Note: the PDK is modified. The flow below ran on IHP SG13G2 with a modified .lib file, in which the cells' delays, pin capacitances and power were randomly rescaled. The results are therefore not those of the original IHP SG13G2. The other PDK files (.lef, .gds, wire RC) are unchanged.

[config.mk]
export PLATFORM = ihp-sg13g2
export DESIGN_NAME = fifo_wr_arbiter
export DESIGN_NICKNAME = d
export VERILOG_FILES = /design/src/rtl/fifo_wr_arbiter_pkg.sv /design/src/rtl/fifo_wr_arbiter_rr_pick.sv /design/src/rtl/fifo_wr_arbiter.sv
export SDC_FILE = /design/constraint.sdc
export NUM_CORES = 1
export LEC_CHECK = 0
export ABC_AREA = 1
export BUFFER_PORTS_ARGS = -buffer_cell sg13g2_buf_4
export CELL_PAD_IN_SITES_DETAIL_PLACEMENT = 1
export CELL_PAD_IN_SITES_GLOBAL_PLACEMENT = 2
export CORE_MARGIN = 20
export CORE_UTILIZATION = 32
export DETAILED_ROUTE_END_ITERATION = 16
export GPL_TIMING_DRIVEN = 1
export LIB_FILES = /design/modified/sg13g2_stdcell_typ_1p20V_25C.lib
export PLACE_DENSITY_LB_ADDON = 0.1
export SLEW_MARGIN = 20
export SYNTH_ARGS = -nofsm -noshare
export SYNTH_HDL_FRONTEND = slang
export SYNTH_SLANG_ARGS = --single-unit
[constraint.sdc]
create_clock -name clk -period 0.8 [get_ports clk]
set_input_delay 0.16 -clock clk [delete_from_list [all_inputs] [get_ports clk]]
set_output_delay 0.16 -clock clk [all_outputs]
set_load 0.03 [all_outputs]
[src/rtl/fifo_wr_arbiter_pkg.sv]
// Shared definitions for the FIFO write-port arbiter: state encodings and clog2.
package fifo_wr_arbiter_pkg;

  localparam logic ST_IDLE  = 1'b0;
  localparam logic ST_BURST = 1'b1;

  // Ceiling log2, same definition as the FIFO uses for its pointer widths.
  function automatic int unsigned clog2(input int unsigned n);
    int unsigned r;
    r = 0;
    while ((r < 32) && ((64'd1 << r) < 64'(n))) r = r + 1;
    return r;
  endfunction

endpackage

[src/rtl/fifo_wr_arbiter_rr_pick.sv]
// Round-robin picker: first requesting index strictly after last, wrapping at NUM_REQ.
module rr_pick
  import fifo_wr_arbiter_pkg::*;
#(
  parameter int unsigned NUM_REQ = 4
) (
  input  logic [NUM_REQ-1:0]        req,
  input  logic [clog2(NUM_REQ)-1:0] last,
  output logic [clog2(NUM_REQ)-1:0] pick,
  output logic                      valid
);

  localparam int unsigned LW = clog2(NUM_REQ);

  // Scan from farthest to nearest so the nearest requester after last wins.
  always_comb begin
    int idx;
    pick  = '0;
    valid = 1'b0;
    idx   = 0;
    for (int k = int'(NUM_REQ); k >= 1; k--) begin
      idx = int'(last) + k;
      if (idx >= int'(NUM_REQ)) idx = idx - int'(NUM_REQ);
      if (req[idx]) begin
        pick  = LW'(idx);
        valid = 1'b1;
      end
    end
  end

endmodule

[src/rtl/fifo_wr_arbiter.sv]
// Round-robin arbiter sharing one FIFO write port among NUM_REQ requesters,
// granting one owner at a time for bursts of up to MAX_BURST writes.
module fifo_wr_arbiter
  import fifo_wr_arbiter_pkg::*;
#(
  parameter int unsigned DATA_WIDTH = 1,
  parameter int unsigned NUM_REQ    = 4,
  parameter int unsigned MAX_BURST  = 4
) (
  input  logic                          clk,
  input  logic                          reset,
  input  logic [NUM_REQ-1:0]            req,
  input  logic [NUM_REQ*DATA_WIDTH-1:0] req_data,
  output logic [NUM_REQ-1:0]            grant,
  output logic [NUM_REQ-1:0]            ack,
  output logic [DATA_WIDTH-1:0]         fifo_wr_data,
  output logic                          fifo_wr_en,
  input  logic                          fifo_full,
  output logic                          busy
);

  localparam int unsigned LW = clog2(NUM_REQ);
  localparam int unsigned BW = clog2(MAX_BURST + 1);
  localparam logic [BW-1:0] BEAT_LAST = BW'(MAX_BURST - 1);

  logic          state;
  logic          state_next;
  logic [LW-1:0] last;
  logic [BW-1:0] beat;
  logic [LW-1:0] pick;
  logic          pick_valid;
  logic          owner_req;
  logic          write_ok;
  logic          start;
  logic          finish;

  rr_pick #(.NUM_REQ(NUM_REQ)) u_rr_pick (
    .req   (req),
    .last  (last),
    .pick  (pick),
    .valid (pick_valid)
  );

  // While in BURST, last always holds the owner index.
  assign owner_req = req[last];
  assign write_ok  = (state == ST_BURST) & owner_req & ~fifo_full;
  assign start     = (state == ST_IDLE) & pick_valid & ~fifo_full;
  assign finish    = (state == ST_BURST) &
                     (~owner_req | (write_ok & (beat == BEAT_LAST)));

  always_ff @(posedge clk) begin
    if (reset) state <= ST_IDLE;
    else       state <= state_next;
  end

  always_comb begin
    state_next = state;
    if (state == ST_IDLE) begin
      if (start) state_next = ST_BURST;
    end else begin
      if (finish) state_next = ST_IDLE;
    end
  end

  // Write strobe is suppressed in the reset cycle so an abandoned burst issues nothing.
  always_comb begin
    fifo_wr_en   = 1'b0;
    ack          = '0;
    fifo_wr_data = '0;
    if ((state == ST_BURST) && !reset) begin
      fifo_wr_en   = write_ok;
      ack[last]    = write_ok;
      fifo_wr_data = req_data[int'(last) * DATA_WIDTH +: DATA_WIDTH];
    end
  end

  always_ff @(posedge clk) begin
    if (reset) begin
      grant <= '0;
      beat  <= '0;
      last  <= LW'(NUM_REQ - 1);
    end else if (start) begin
      grant <= NUM_REQ'(1) << pick;
      beat  <= '0;
      last  <= pick;
    end else if (finish) begin
      grant <= '0;
      beat  <= '0;
    end else if (write_ok) begin
      beat  <= beat + BW'(1);
    end
  end

  assign busy = (state == ST_BURST);

endmodule

[ihp-sg13g2_excerpts/config.mk]
# From ihp-sg13g2/config.mk (excerpt)
# The design's config.mk overrides what is set with ?=.
export DONT_USE_CELLS += \
sg13g2_lgcp_1 \
sg13g2_sighold \
sg13g2_slgcp_1 \
sg13g2_dfrbp_2
export IO_PLACER_V ?= Metal2
export IO_PLACER_H ?= Metal3
export MIN_ROUTING_LAYER    ?= Metal2
export MAX_ROUTING_LAYER    ?= Metal5
[ihp-sg13g2_excerpts/tech.lef]
# From ihp-sg13g2/lef/sg13g2_tech.lef (excerpt)
LAYER Metal1
  TYPE ROUTING ;
  DIRECTION HORIZONTAL ;
  PITCH 0.42 ;
  WIDTH 0.16 ;
END Metal1
LAYER Metal2
  TYPE ROUTING ;
  DIRECTION VERTICAL ;
  PITCH 0.48 ;
  WIDTH 0.20 ;
END Metal2
LAYER Metal3
  TYPE ROUTING ;
  DIRECTION HORIZONTAL ;
  PITCH 0.42 ;
  WIDTH 0.20 ;
END Metal3
LAYER Metal4
  TYPE ROUTING ;
  DIRECTION VERTICAL ;
  PITCH 0.48 ;
  WIDTH 0.20 ;
END Metal4
LAYER Metal5
  TYPE ROUTING ;
  DIRECTION HORIZONTAL ;
  PITCH 0.42 ;
  WIDTH 0.20 ;
END Metal5
# From ihp-sg13g2/lef/sg13g2_stdcell.lef (excerpt)
SITE CoreSite
  CLASS CORE ;
  SIZE 0.48 BY 3.78 ;
END CoreSite
[ihp-sg13g2_excerpts/setRC.tcl]
# From ihp-sg13g2/setRC.tcl (excerpt)
# kohm/um and pF/um, for estimates until the routed wires are extracted.
set_layer_rc -layer Metal2 -resistance 2.53519E-03 -capacitance 1.69121E-04
set_layer_rc -layer Metal3 -resistance 1.54329E-03 -capacitance 1.82832E-04
set_layer_rc -layer Metal4 -resistance 6.31424E-04 -capacitance 1.66454E-04
set_layer_rc -layer Metal5 -resistance 6.84051E-04 -capacitance 8.57431E-05
set_wire_rc -signal -resistance 2.07259E-03 -capacitance 1.73072E-04
set_wire_rc -clock -resistance 2.48603E-03 -capacitance 1.44812E-04
[ihp-sg13g2_excerpts/modified/cells.lib]
/* Modified .lib (not the original IHP SG13G2 values) */
/* An excerpt, not the whole library; the values are the modified ones that the flow read. It holds,
   for a selection of cell families, the type with the most total area after synthesis (run 1). Some
   cells of the worst setup path after synthesis (run 1) are included. Delay tables are given for
   some arcs of that path, cut to the rows and columns near its slews and loads. The other tables
   are samples, cut to their first index points. Everything else is left out. */
/* /design/modified/sg13g2_stdcell_typ_1p20V_25C.lib (modified) */
library (sg13g2_stdcell_typ_1p20V_25C) {
  delay_model : table_lookup;
  capacitive_load_unit (1,pf);
  leakage_power_unit : "1pW";
  time_unit : "1ns";
  voltage_unit : "1V";
  nom_voltage : 1.2;
  power_lut_template (POWER_7x7ds1) {
    variable_1 : input_transition_time;
    variable_2 : total_output_net_capacitance;
  }
  lu_table_template (TIMING_DELAY_7x7ds1) {
    variable_1 : input_net_transition;
    variable_2 : total_output_net_capacitance;
  }
  power_lut_template (passive_POWER_7x1ds1) {
    variable_1 : input_transition_time;
  }
  cell (sg13g2_a21oi_1) {
    area : 9.072;
    cell_leakage_power : 298.785;
    pin (Y) {
      direction : "output";
      function : "!((A1*A2)+B1)";
      max_capacitance : 0.3;
      timing () {
        related_pin : "A1";
        timing_sense : negative_unate;
        timing_type : combinational;
        cell_rise (TIMING_DELAY_7x7ds1) {
          index_1 ("0.0186, 0.0966, 0.174");
          index_2 ("0.001, 0.0234, 0.039");
          values ( \
            "0.0300225, 0.11437, 0.171991", \
            "0.0464946, 0.135144, 0.193036", \
            "0.0555114, 0.152609, 0.211238" \
          );
        }
      }
    }
    pin (A1) {
      direction : "input";
      capacitance : 0.00259197;
    }
    pin (A2) {
      direction : "input";
      capacitance : 0.00262256;
    }
    pin (B1) {
      direction : "input";
      capacitance : 0.00247533;
    }
  }
  cell (sg13g2_and4_1) {
    area : 14.5152;
    cell_leakage_power : 344.833;
    pin (X) {
      direction : "output";
      function : "(A*B*C*D)";
      max_capacitance : 0.3;
      timing () {
        related_pin : "A";
        timing_sense : positive_unate;
        timing_type : combinational;
        cell_rise (TIMING_DELAY_7x7ds1) {
          index_1 ("0.0186, 0.0966");
          index_2 ("0.001, 0.0234, 0.039");
          values ( \
            "0.0739589, 0.127823, 0.157442", \
            "0.093509, 0.147818, 0.177385" \
          );
        }
      }
    }
    pin (A) {
      direction : "input";
      capacitance : 0.00272524;
    }
    pin (B) {
      direction : "input";
      capacitance : 0.00287016;
    }
    pin (C) {
      direction : "input";
      capacitance : 0.00286487;
    }
    pin (D) {
      direction : "input";
      capacitance : 0.00287402;
    }
  }
  cell (sg13g2_buf_16) {
    area : 45.36;
    cell_leakage_power : 2438.29;
    pin (X) {
      direction : "output";
      function : "A";
      max_capacitance : 4.8;
      timing () {
        related_pin : "A";
        timing_sense : positive_unate;
        timing_type : combinational;
        cell_rise (TIMING_DELAY_7x7ds1) {
          index_1 ("0.0186, 0.0966");
          index_2 ("0.001, 0.3744");
          values ( \
            "0.0307833, 0.0714681", \
            "0.0514855, 0.0928268" \
          );
        }
      }
      internal_power () {
        related_pin : "A";
        rise_power (POWER_7x7ds1) {
          index_1 ("0.0186, 0.0966, 0.174");
          index_2 ("0.001, 0.3744");
          values ( \
            "0.0556681, 0.0619493", \
            "0.0547927, 0.0591525", \
            "0.0556844, 0.058197" \
          );
        }
      }
    }
    pin (A) {
      direction : "input";
      capacitance : 0.0196074;
    }
  }
  cell (sg13g2_dfrbpq_1) {
    area : 48.9888;
    cell_leakage_power : 694.302;
    pin (Q) {
      direction : "output";
      function : "IQ";
      max_capacitance : 0.3;
      timing () {
        related_pin : "CLK";
        timing_sense : non_unate;
        timing_type : rising_edge;
        cell_fall (TIMING_DELAY_7x7ds1) {
          index_1 ("0.0186, 0.0966, 0.174");
          index_2 ("0.001, 0.0234");
          values ( \
            "0.103371, 0.140109", \
            "0.128569, 0.165392", \
            "0.145509, 0.182312" \
          );
        }
      }
    }
    pin (CLK) {
      direction : "input";
      capacitance : 0.0034621;
      internal_power () {
        rise_power (passive_POWER_7x1ds1) {
          index_1 ("0.0186, 0.0966, 0.174");
          values ( \
            "0.00872697, 0.0084218, 0.00844265" \
          );
        }
      }
    }
    pin (D) {
      direction : "input";
      capacitance : 0.00177452;
    }
    pin (RESET_B) {
      direction : "input";
      capacitance : 0.00635832;
    }
    ff (IQ,IQN) {
      clear : "RESET_B'";
      clocked_on : "CLK";
      next_state : "D";
    }
  }
  cell (sg13g2_inv_1) {
    area : 5.4432;
    cell_leakage_power : 152.468;
    pin (Y) {
      direction : "output";
      function : "!(A)";
      max_capacitance : 0.3;
    }
    pin (A) {
      direction : "input";
      capacitance : 0.00278143;
    }
  }
  cell (sg13g2_inv_8) {
    area : 18.144;
    pin (Y) {
      direction : "output";
      function : "!(A)";
      max_capacitance : 2.4;
      timing () {
        related_pin : "A";
        timing_sense : negative_unate;
        timing_type : combinational;
        cell_rise (TIMING_DELAY_7x7ds1) {
          index_1 ("0.0186, 0.0966, 0.174");
          index_2 ("0.001, 0.1872");
          values ( \
            "0.0115955, 0.0600858", \
            "0.0213352, 0.0901806", \
            "0.0259883, 0.114071" \
          );
        }
      }
    }
    pin (A) {
      direction : "input";
      capacitance : 0.0217772;
    }
  }
  cell (sg13g2_mux2_1) {
    area : 18.144;
    cell_leakage_power : 665.115;
    pin (X) {
      direction : "output";
      function : "(!S*A0)+(S*A1)";
      max_capacitance : 0.3;
      timing () {
        related_pin : "A1";
        timing_sense : positive_unate;
        timing_type : combinational;
        cell_rise (TIMING_DELAY_7x7ds1) {
          index_1 ("0.0186, 0.0966, 0.174");
          index_2 ("0.001, 0.0234");
          values ( \
            "0.058442, 0.116274", \
            "0.0844352, 0.14356", \
            "0.101863, 0.162983" \
          );
        }
      }
    }
    pin (A0) {
      direction : "input";
      capacitance : 0.00283616;
    }
    pin (A1) {
      direction : "input";
      capacitance : 0.0029423;
    }
    pin (S) {
      direction : "input";
      capacitance : 0.00515132;
    }
  }
  cell (sg13g2_nand2_1) {
    area : 7.2576;
    cell_leakage_power : 129.181;
    pin (Y) {
      direction : "output";
      function : "!(A*B)";
      max_capacitance : 0.3;
      timing () {
        related_pin : "A";
        timing_sense : negative_unate;
        timing_type : combinational;
        cell_fall (TIMING_DELAY_7x7ds1) {
          index_1 ("0.0186, 0.0966");
          index_2 ("0.001, 0.0234, 0.039");
          values ( \
            "0.020803, 0.085658, 0.129639", \
            "0.0365225, 0.114263, 0.158822" \
          );
        }
      }
      internal_power () {
        related_pin : "B";
        rise_power (POWER_7x7ds1) {
          index_1 ("0.0186, 0.0966, 0.174");
          index_2 ("0.001, 0.0234, 0.039");
          values ( \
            "0.00174552, 0.00187754, 0.00185545", \
            "0.00160901, 0.00175573, 0.00176038", \
            "0.00171311, 0.00170054, 0.00173375" \
          );
        }
      }
    }
    pin (A) {
      direction : "input";
      capacitance : 0.00314566;
    }
    pin (B) {
      direction : "input";
      capacitance : 0.00324615;
    }
  }
  cell (sg13g2_nor2_2) {
    area : 10.8864;
    cell_leakage_power : 384.798;
    pin (Y) {
      direction : "output";
      function : "!(A+B)";
      max_capacitance : 0.3;
      timing () {
        related_pin : "A";
        timing_sense : negative_unate;
        timing_type : combinational;
        cell_rise (TIMING_DELAY_7x7ds1) {
          index_1 ("0.0186, 0.0966, 0.174");
          index_2 ("0.001, 0.0234");
          values ( \
            "0.0393946, 0.106203", \
            "0.0627281, 0.136898", \
            "0.0745904, 0.16073" \
          );
        }
      }
    }
    pin (A) {
      direction : "input";
      capacitance : 0.00510692;
    }
    pin (B) {
      direction : "input";
      capacitance : 0.0049318;
    }
  }
  cell (sg13g2_o21ai_1) {
    area : 9.072;
    cell_leakage_power : 212.755;
    pin (Y) {
      direction : "output";
      function : "!((A1+A2)*B1)";
      max_capacitance : 0.3;
      timing () {
        related_pin : "A1";
        timing_sense : negative_unate;
        timing_type : combinational;
        cell_rise (TIMING_DELAY_7x7ds1) {
          index_1 ("0.0186, 0.0966");
          index_2 ("0.001, 0.0234, 0.039");
          values ( \
            "0.0528048, 0.176665, 0.261477", \
            "0.0753252, 0.202265, 0.287301" \
          );
        }
      }
    }
    pin (A1) {
      direction : "input";
      capacitance : 0.00384357;
    }
    pin (A2) {
      direction : "input";
      capacitance : 0.00380828;
    }
    pin (B1) {
      direction : "input";
      capacitance : 0.00365898;
    }
  }
  cell (sg13g2_tiehi) {
    area : 7.2576;
    cell_leakage_power : 136.455;
    pin (L_HI) {
      direction : "output";
      function : "1";
    }
  }
  cell (sg13g2_xor2_1) {
    area : 14.5152;
    cell_leakage_power : 297.555;
    pin (X) {
      direction : "output";
      function : "(A^B)";
      max_capacitance : 0.3;
      timing () {
        related_pin : "A";
        timing_sense : non_unate;
        timing_type : combinational;
        cell_rise (TIMING_DELAY_7x7ds1) {
          index_1 ("0.0186, 0.0966, 0.174");
          index_2 ("0.001, 0.0234");
          values ( \
            "0.0475682, 0.15444", \
            "0.0707451, 0.181251", \
            "0.0849285, 0.20382" \
          );
        }
      }
    }
    pin (A) {
      direction : "input";
      capacitance : 0.00683687;
    }
    pin (B) {
      direction : "input";
      capacitance : 0.00611138;
    }
  }
}
(results with the modified .lib)
=== Use of the excerpt's cells after synthesis (run 1) ===
{| class="wikitable"
|+ Instances and area
! library cell !! number !! area (um^2)
|-
| dfrbpq_1 || 10 || 489.9
|-
| nand2_1 || 40 || 290.3
|-
| buf_16 || 2 || 90.7
|-
| inv_1 || 15 || 81.6
|-
| a21oi_1 || 6 || 54.4
|-
| nor2_2 || 3 || 32.7
|-
| xor2_1 || 2 || 29.0
|-
| inv_8 || 1 || 18.1
|-
| mux2_1 || 1 || 18.1
|-
| and4_1 || 1 || 14.5
|-
| o21ai_1 || 1 || 9.1
|-
| tiehi || 1 || 7.3
|-
| other types (8) || 39 || 373.8
|-
| total || 122 || 1,509.6
|}

=== Worst setup path after synthesis (run 1), arc by arc ===
OpenSTA, ideal clock, no wires.

* Path kind: register to output
* Launch clock arrival: 0.0000 ns

{| class="wikitable"
|+ Arc by arc
! library cell !! pins !! transitions !! slew at the input (ns) !! fanout !! load capacitance (pF) !! arc delay (ns) !! output arrival (ns)
|-
| dfrbpq_1 || CLK to Q || rise to fall || 0.0000 || 1 || 0.0193 || 0.1273 || 0.1273
|-
| buf_16 || A to X || fall to fall || 0.0448 || 10 || 0.0495 || 0.0463 || 0.1737
|-
| inv_8 || A to Y || fall to rise || 0.0143 || 2 || 0.0231 || 0.0167 || 0.1904
|-
| buf_16 || A to X || rise to rise || 0.0134 || 10 || 0.0380 || 0.0334 || 0.2238
|-
| nand2_2 || A to Y || rise to fall || 0.0127 || 1 || 0.0060 || 0.0255 || 0.2493
|-
| nand2_2 || A to Y || fall to rise || 0.0203 || 4 || 0.0144 || 0.0279 || 0.2772
|-
| mux2_1 || A1 to X || rise to rise || 0.0307 || 2 || 0.0096 || 0.0848 || 0.3620
|-
| nand2_2 || A to Y || rise to fall || 0.0447 || 4 || 0.0176 || 0.0509 || 0.4129
|-
| inv_2 || A to Y || fall to rise || 0.0464 || 3 || 0.0096 || 0.0268 || 0.4397
|-
| nand2_1 || A to Y || rise to fall || 0.0226 || 1 || 0.0054 || 0.0345 || 0.4742
|-
| inv_2 || A to Y || fall to rise || 0.0301 || 5 || 0.0432 || 0.0604 || 0.5346
|-
| nand3_1 || A to Y || rise to fall || 0.0670 || 1 || 0.0027 || 0.0489 || 0.5835
|-
| inv_1 || A to Y || fall to rise || 0.0386 || 1 || 0.0300 || 0.0812 || 0.6646
|}

* Arrival: 0.6646 ns
* Data required time: 0.6400 ns
* Slack: -0.0246 ns

(results with the modified .lib)
==> results of run 1 <==
[flip-flops by register name, summed over array words and instances (netlist names)]
name   cells
busy       1
grant      4
last       2
beat       3
[placed cells by master (no fill, tap or decap), types with 2 or more instances in the layout]
cell type / instances
buf_4: 16
nand3_1: 15
nor2_2: 4
tiehi: 10
nor2_1: 2
a21oi_1: 3
buf_8: 10
buf_1: 22
nand2b_1: 4
nand2_1: 24
nand2_2: 27
inv_2: 10
dfrbpq_1: 9
a21oi_2: 4
buf_2: 3
inv_1: 7
xor2_1: 2
[metrics by stage]
stage | power [mW] | setup slack [ns]
2_1_floorplan | 1.18 | 0.00298
3_3_place_gp | 1.35 | 0.0220
3_5_place_dp | 1.36 | 0.0151
4_1_cts | 1.57 | -0.0281
5_1_grt | 1.86 | -0.0889
6_report | 1.72 | -0.0225
[worst register-to-register path: cells and delay by family (launching register included)]
family                 cells  stage delay, ns
AO/OA/AOI/OAI              1            0.05
AND/OR/NAND/NOR            6            0.29
flip-flops                 1            0.13
buffers and inverters      6            0.23
[routing by layer]
| metal | up-vias | global-route usage, % | wire [µm] |
|---|---|---|---|
| Metal1 | 491 | - | - |
| Metal2 | 395 | 10.3 | 1980 |
| Metal3 | 3 | 6.39 | 1520 |
| Metal4 | 0 | 0 | 22 |
| Metal5 | - | 0 | 0 |
[final timing paths]
check | endpoint | slack (ns) | depth (start not counted)
setup / recovery | ack[1] | -0.02 | 12
hold reg to reg | grant[1] | 0.20 | 2
setup reg to reg | beat[0] | 0.01 | 13
hold / removal | grant[1] | 0.20 | 2
[cell families after synthesis]
group,count (synthesis),synth area share [%]
AO/OA/AOI/OAI,8,5.17
other,1,0.481
AND/OR/NAND/NOR,78,43.8
buffers and inverters,21,14.1
XOR/XNOR,3,2.88
flip-flops,10,32.5
multiplexers,1,1.20
[power by group through the flow]
stage          Clock, mW  Sequential, mW  Combinational [mW]
4_1_cts            0.189           0.629               0.756
2_1_floorplan          0           0.677               0.501
3_5_place_dp           0           0.635               0.726
5_1_grt            0.206           0.635                1.02
3_3_place_gp           0           0.633               0.713
6_report           0.178           0.631               0.916
[layout make-up]
| type | instances | share of cell area (%) |
|---|---|---|
| multi-input combinational | 90 | 39.3 |
| timing repair buffer | 48 | 28.1 |
| sequential | 10 | 22.0 |
| inverter | 19 | 6.24 |
| tie | 10 | 3.24 |
| clock buffer | 3 | 1.22 |
[what timing repair did]
item                       4_1_cts  5_1_grt
setup endpoints to repair        5       15
resized for setup                6       31
hold buffers                     0        0
setup buffers                    6       11
pin swaps                        0       10
==> results.yml, run 1 <==
die:
  die_h_um: 109
  num_rows: 17
  nWellTaps: 0
  die-area_um2: 11800
  fp.dieW_um: 109
  start_util_pct: 34.5
  io_pins: 22
  coreArea_um2: 4380
clock_network:
  cts_max_level: 1
  cts_made_buffers: 3
  root_buffer: "buf_2"
  worstSkewPairLatency_ns: 0.09
  numClockSinks: 10
  clockBufferDepth: 2
  cts_tree: "done"
  clk_pin_slew_worst_paths_ns: 0.04
worst_setup_path:
  critPathKind: "flop to output pin"
  worstPathCellList: "buf_8 -> inv_8 -> nand2_2 -> nand2_2 -> mux2_1 -> nand2_2 -> inv_2 -> nand2_2 -> inv_4 -> nand3_1 -> inv_2 -> buf_8"
  cp-end-kind: "output pin"
  arrival_ns: 0.66
  critPathSlowestCell: "dfrbpq_2"
  cp-start-kind: "flop"
  critPathMostFrequentCell: "nand2_2"
  r2r-start: "last[0]"
  cp_top_family: "buffers and inverters"
  cp.required_ns: 0.64
  cp.buffers_inverters: 6
  worst_path_largest_cell_delay_ns: 0.13
  critPathLaunch: "last[0]"
  critPathMaxFanout: 6
synth:
  synth_area_leaders: "dfrbpq_1 (32%), nand2_1 (19%), nand3_1 (9.0%)"
  synth_flop_cell: "dfrbpq_1"
  avgSynthCellArea_um2: 12.4
  synthesis.area_um2: 1510
  ys_seq_area_share_pct: 32.5
  synth_cell_types: 20
  ys_top_cells_by_count: "nand2_1 (40), inv_1 (15), nand3_1 (15)"
  synth-seq-cells: 10
  synth_top_cell_area_share_pct: 32.5
  yosysMostFrequentCell: "nand2_1"
  yosys.area.top_type: "dfrbpq_1"
  ys_warn_count: 1
  synthCells: 122
final_layout:
  final_util_pct: 51.1
  area_growth_pct: 48.2
  diodes: 0
  drive_gt1_share_pct: 42.8
  multi_input_comb_area_um2: 878
  ff_latch_area_um2: 492
  final_cells: 180
  nets: 193
  nFillCells: 330
  fin_area_um2: 2240
timing:
  hold_viol: 0
  setup_viol: 4
  rsz0062_at_grt: "yes"
  skew_ns: 0.00248
  drv_fanout: 0
  hold_slack_ns: 0.197
  relSlewSlack_pct: 95.3
  timing.final.ws_setup_ns: -0.0225
  tns_ns: -0.0585
  period_needed_ns: 0.822
  clock.fmax_mhz: 1220
  tightest_slew_ns: 0.118
  drv_slew: 0
  period_share_pct: 103
power_and_ir_drop:
  intPower_mw: 1.01
  p_leak_nw: 291
  powerDensity_nw_per_um2: 771
  switching_share_pct: 41.2
  seq_power_share_pct: 36.6
  net-switching-power_mw: 0.711
  combPwrFrac_pct: 53.1
  pwr-share-clk_pct: 10.3
  irDropWorstVdd_uv: 5180
grt:
  grt_antenna_before_repair: 0
  grt_max_degree: 8
  grt_pass1_vias: 939
  grt-ovfl-total: 0
  track_usage_pct: 4.05
  grt_pass1_wl_um: 5560
drt:
  drc: 0
  wire_per_inst_um: 19.5
  dr.pass1.iters: 4
  postRouteAntennaNets: 0
  wl_um: 3520
  viasPerCell: 4.94
  drt-initial-drc-count: 15
  vias: 889
status:
  outcome: "finished, violations left"
  violations: "setup timing"
placed_design:
  placed_area_um2: 1920
  place_congestion: 0.529
  dp.cells: 162
  portBuffers: 21
  hpwl_um: 2720
run:
  maxCapViolCount: 0
worst_hold_path:
  worstHoldStart: "grant[1]"
  hold_path_class: "flop to flop"
(Power assumes the default switching activity.)
==> inputs of run 2 (changes only) <==
--- a/config.mk
+++ b/config.mk
@@ -6,12 +6,12 @@
 export NUM_CORES = 1
 export LEC_CHECK = 0
 export ABC_AREA = 1
-export BUFFER_PORTS_ARGS = -buffer_cell sg13g2_buf_4
 export CELL_PAD_IN_SITES_DETAIL_PLACEMENT = 1
 export CELL_PAD_IN_SITES_GLOBAL_PLACEMENT = 2
 export CORE_MARGIN = 20
-export CORE_UTILIZATION = 32
+export CORE_UTILIZATION = 36
 export DETAILED_ROUTE_END_ITERATION = 16
+export DONT_BUFFER_PORTS = 1
 export GPL_TIMING_DRIVEN = 1
 export LIB_FILES = /design/modified/sg13g2_stdcell_typ_1p20V_25C.lib
 export PLACE_DENSITY_LB_ADDON = 0.1
(results with the modified .lib)
==> results.yml, run 2 (synthesis gave the netlist of run 1 again) <==
status:
  outcome: "finished, violations left"
  violations: "setup timing"
power_and_ir_drop:
  pwr-share-clk_pct: 11.9
  p_leak_nw: 280
  seq_power_share_pct: 45.1
  powerDensity_nw_per_um2: 859
  intPower_mw: 0.882
  net-switching-power_mw: 0.618
  combPwrFrac_pct: 43.0
  irDropWorstVdd_uv: 5700
  switching_share_pct: 41.2
timing:
  rsz0062_at_grt: "yes"
  tightest_slew_ns: 0.119
  drv_fanout: 0
  setup_viol: 4
  clock.fmax_mhz: 1230
  timing.final.ws_setup_ns: -0.0162
  relSlewSlack_pct: 95.3
  period_needed_ns: 0.816
  hold_viol: 0
  period_share_pct: 102
  skew_ns: 0.00209
  drv_slew: 0
drt:
  dr.pass1.iters: 4
  drt-initial-drc-count: 18
  postRouteAntennaNets: 0
  wl_um: 3210
  drc: 0
  wl_metal3_um: 1360
  viasPerCell: 5.07
  vias: 786
  wire_per_inst_um: 20.7
  drt-metal2-wl_um: 1830
  wl_metal4_um: 15
worst_setup_path:
  ff2ff_path_depth: 10
  arrival_ns: 0.66
  critPathKind: "flop to output pin"
  r2r-start: "last[0]"
  critPathMaxFanout: 5
  cp.required_ns: 0.64
  r2r_end: "beat[0]"
  ff2ff_setup_slack_ns: 0.06
  cp-start-kind: "flop"
  cp-end-kind: "output pin"
worst_hold_path:
  worstHoldStart: "reset"
  holdPathStages: 3
  hold_path_class: "input pin to flop"
  hold_end: "last[1]"
die:
  io_pins: 22
  start_util_pct: 38.8
  die_h_um: 105
  nWellTaps: 0
  die-area_um2: 11000
  num_rows: 16
  fp.dieW_um: 105
  coreArea_um2: 3890
grt:
  track_usage_pct: 4.26
  grt_pass1_wl_um: 5210
  grt-ovfl-total: 0
  grt_pass1_vias: 854
  grt_antenna_before_repair: 0
  grt_max_degree: 8
final_layout:
  reg.largest.list: "grant: 4 flops, beat: 3 flops, last: 2 flops"
  final_common_cell: "nand2_1"
  largest_register_ffs: 4
  fin_area_um2: 1750
  layout_common_cells: "nand2_1 (34), buf_1 (18), nand2_2 (17)"
  final_cells: 155
  nets: 168
  regMostFlops: "grant"
  drive_gt1_share_pct: 25.2
  area_growth_pct: 15.6
  diodes: 0
placed_design:
  place_congestion: 0.517
  portBuffers: 0
  dp.cells: 139
  hpwl_um: 2650
  placed_area_um2: 1580
run:
  maxCapViolCount: 0
clock_network:
  worstSkewPairLatency_ns: 0.09
  root_buffer: "buf_2"
  cts_made_buffers: 3
  cts_tree: "done"
  cts_max_level: 1
  clk_pin_slew_worst_paths_ns: 0.04
  numClockSinks: 10
  clockBufferDepth: 2
## run 2: cell count changes in the layout (fill, tap and decap cells not counted), sizes merged
cell  delta
buf     -25
## run 2: per-stage QoR
step | setup slack [ns] | util, % | TNS (ns) | hold slack [ns] | power, mW
floorplan | 0.00298 | - | 0 | 0.191 | 1.18
global placement | 0.0231 | 40.7 | 0 | 0.199 | 1.24
detailed placement | -0.0103 | 40.7 | -0.0196 | 0.205 | 1.25
CTS | -0.00421 | 44.1 | -0.00618 | 0.192 | 1.50
global route | -0.0680 | 44.9 | -0.341 | 0.197 | 1.63
finish | -0.0162 | 44.9 | -0.0365 | 0.195 | 1.50
## run 2: layer usage
metal	track usage, %	vias to the layer above	share of wire, %
Metal4	0	0	0.47
Metal5	0	-	0
Metal2	11.5	341	57
Metal1	-	441	-
Metal3	6.27	4	42
## run 2: cell type report
| cell class | instances | area [µm²] |
|---|---|---|
| tie | 10 | 72.6 |
| multi-input combinational | 90 | 827 |
| timing repair buffer | 23 | 191 |
| inverter | 19 | 136 |
| clock buffer | 3 | 27.2 |
| fill | 309 | 2140 |
| sequential | 10 | 492 |
## run 2: worst max path at each step
stage | start | to | slack (ns) | depth (start not counted)
2_1_floorplan | last[0] | ack[2] | 0.003 | 12
3_5_place_dp | last[0] | ack[2] | -0.01 | 9
4_1_cts | last[0] | ack[2] | -0.004 | 9
6_report | last[0] | ack[1] | -0.02 | 10
3_3_place_gp | last[0] | ack[1] | 0.02 | 9
5_1_grt | last[0] | ack[2] | -0.07 | 9
## run 2: repair_timing
action,CTS,global route
resized for setup,5,7
hold buffers,0,0
setup endpoints to repair,8,16
pin swaps,0,4
setup buffers,12,5
## run 2: critical path, stage by stage (launching register included)
cell,delay (ns)
dfrbpq_2,0.16
inv_8,0.02
nand2_2,0.03
nand2_2,0.03
mux2_1,0.09
nand2_2,0.05
inv_2,0.03
nand2_2,0.04
inv_4,0.03
nand3_1,0.05
inv_2,0.06
## run 2: power by group through the flow
stage,Sequential [mW],Combinational [mW],Clock [mW]
2_1_floorplan,0.677,0.501,0
3_3_place_gp,0.680,0.561,0
3_5_place_dp,0.683,0.572,0
4_1_cts,0.678,0.635,0.184
5_1_grt,0.683,0.751,0.199
6_report,0.676,0.645,0.178
==> inputs of run 3 (changes only) <==
--- a/config.mk
+++ b/config.mk
@@ -5,12 +5,11 @@
 export SDC_FILE = /design/constraint.sdc
 export NUM_CORES = 1
 export LEC_CHECK = 0
-export ABC_AREA = 1
 export CELL_PAD_IN_SITES_DETAIL_PLACEMENT = 1
 export CELL_PAD_IN_SITES_GLOBAL_PLACEMENT = 2
-export CORE_MARGIN = 20
-export CORE_UTILIZATION = 36
+export CORE_AREA = 20 20 83 86
 export DETAILED_ROUTE_END_ITERATION = 16
+export DIE_AREA = 0 0 103 106
 export DONT_BUFFER_PORTS = 1
 export GPL_TIMING_DRIVEN = 1
 export LIB_FILES = /design/modified/sg13g2_stdcell_typ_1p20V_25C.lib
@@ -18,4 +17,5 @@
 export SLEW_MARGIN = 20
 export SYNTH_ARGS = -nofsm -noshare
 export SYNTH_HDL_FRONTEND = slang
+export SYNTH_HIERARCHICAL = 1
 export SYNTH_SLANG_ARGS = --single-unit
(results with the modified .lib)
==> results.yml, run 3 <==
die:
  die-area_um2: 10900
  fp.dieW_um: 103
  coreArea_um2: 3770
  die_h_um: 106
  num_rows: 16
  io_pins: 22
  start_util_pct: 31.2
  nWellTaps: 0
synth:
  synthesis.area_um2: 1180
  ys_warn_count: 4
  synth_comb_area_leader: "simple AND/OR/NAND/NOR gates"
  synth_compound_area_share_pct: 14.8
  yosys.area.top_type: "dfrbpq_1"
  synth-seq-cells: 10
  avgSynthCellArea_um2: 15.5
  synthSimpleGateAreaFrac_pct: 26.3
  yosysMostFrequentCell: "dfrbpq_1"
  synthMuxAreaShare_pct: 11.2
  synth_flop_cell: "dfrbpq_1"
  ys_top_cells_by_count: "dfrbpq_1 (10), inv_1 (9), a21oi_1 (7), nor3_1 (7)"
  synth_area_leaders: "dfrbpq_1 (42%), mux4_1 (6.5%), a21o_1 (5.4%)"
  synth_xor_area_share_pct: 1.23
  ys_seq_area_share_pct: 41.6
  synth_top_cell_area_share_pct: 41.6
  synth_cell_types: 22
  synthCells: 76
drt:
  wire_per_inst_um: 24.4
  wl_um: 2690
  drc: 0
  vias: 601
  drt-initial-drc-count: 20
  viasPerCell: 5.46
  dr.pass1.iters: 4
  postRouteAntennaNets: 0
timing:
  period_share_pct: 105
  rsz0062_at_grt: "yes"
  skew_ns: 0.0000929
  relSlewSlack_pct: 91.6
  tightest_slew_ns: 0.210
  hold_viol: 0
  clock.fmax_mhz: 1190
  hold_slack_ns: 0.116
  drv_slew: 0
  drv_fanout: 0
  period_needed_ns: 0.840
  setup_viol: 4
  timing.final.ws_setup_ns: -0.0396
final_layout:
  reg.largest.list: "grant: 4 flops, beat: 3 flops, last: 2 flops"
  diodes: 0
  regMostFlops: "grant"
  nets: 123
  area_growth_pct: 29.9
  drive_gt1_share_pct: 22.7
  largest_register_ffs: 4
  final_util_pct: 40.5
  layout_common_cells: "buf_1 (13), buf_2 (11), tiehi (10)"
  final_common_cell: "buf_1"
clock_network:
  ctsHoldBuffers: 0
  clk_pin_slew_worst_paths_ns: 0.03
  clockBufferDepth: 2
  cts_max_level: 1
  cts_tree: "done"
  numClockSinks: 10
  root_buffer: "buf_2"
  worstSkewPairLatency_ns: 0.09
  cts_made_buffers: 3
status:
  violations: "setup timing"
  outcome: "finished, violations left"
worst_setup_path:
  worst_path_largest_cell_delay_ns: 0.16
  cp-start-kind: "flop"
  critPathMostFrequentCell: "buf_2"
  worstPathCellList: "mux4_1 -> nand3b_1 -> buf_2 -> buf_1 -> nor3_2 -> buf_2"
  critPathSlowestCell: "mux4_1"
  cp-end-kind: "output pin"
  arrival_ns: 0.68
  cp.required_ns: 0.64
  critPathKind: "flop to output pin"
  critPathMaxFanout: 4
grt:
  grt_antenna_before_repair: 0
  grt-ovfl-total: 0
  grt_pass1_vias: 656
  grt_max_degree: 10
  grt_pass1_wl_um: 4250
  track_usage_pct: 3.65
run:
  maxCapViolCount: 0
power_and_ir_drop:
  irDropWorstVdd_uv: 2980
  p_leak_nw: 309
  power.total_mw: 0.950
  powerDensity_nw_per_um2: 621
placed_design:
  place_congestion: 0.474
  portBuffers: 0
  place_ws_ns: 0.0234
  hpwl_um: 2120
worst_hold_path:
  hold_path_class: "input pin to flop"
-- run 3: changes by cell type after synthesis, moves of 3 or more --
cell and delta:
nand2_2 -11, a21o_1 +5, o21ai_1 +3, nand2_1 -37, nor2b_1 +3, nor4_1 +3, inv_1 -6, nor2_2 -3
nand3_1 -15, inv_2 -3, nor3_1 +6
-- run 3: through the flow --
| stage | cell area, µm² | instances | TNS, ns |
|---|---|---|---|
| floorplan | 1280 | 85 | -0.258 |
| global placement | 1380 | 98 | 0 |
| detailed placement | 1380 | 98 | 0 |
| CTS | 1440 | 104 | -0.0309 |
| global route | 1530 | 110 | -0.418 |
| finish | 1530 | 110 | -0.0892 |
-- run 3: what timing repair did --
action | 4_1_cts | 5_1_grt
setup buffers | 3 | 6
setup endpoints to repair | 4 | 10
resized for setup | 3 | 7
cloned | 0 | 0
pin swaps | 1 | 4
-- run 3: per-layer routing --
metal   up-vias  global-route usage (%)  wire, µm
Metal1      336                       -         -
Metal2      263                    10.4      1710
Metal3        2                    5.04       977
Metal4        0                       0         5
Metal5        -                       0         0
-- run 3: final cells by class --
type                            instances  area [µm²]
Fill cell                             283        2240
Clock buffer                            3        27.2
Multi-Input combinational cell         56         693
Sequential cell                        10         495
Tie cell                               10        72.6
Inverter                                9        50.8
Timing Repair Buffer                   22         191
-- run 3: cells by family (layout without fill, tap and decap cells) --
group           after synthesis  count (layout)
compound gates               17              17
xor+xnor                      1               1
buf+inv                       9              34
flops                        10              10
mux                           5               5
other cells                   1              10
simple gates                 33              33
-- run 3: critical path: cells and delay by family (launching register included) --
family	cells	cell delay, ns
flops	1	0.13
buf+inv	3	0.17
mux	1	0.16
simple gates	2	0.14
-- run 3: final timing paths --
check	cells past startpoint	from	slack [ns]	end
max reg2reg	7	last[1]	0.05	busy
min reg2reg	2	beat[2]	0.20	beat[2]
max	6	last[1]	-0.04	ack[3]
min	1	reset	0.12	busy
-- run 3: power breakdown --
part           total, mW  internal (mW)  switching (mW)
Clock              0.171         0.0572           0.113
Sequential         0.587          0.559          0.0284
Combinational      0.192         0.0824           0.109
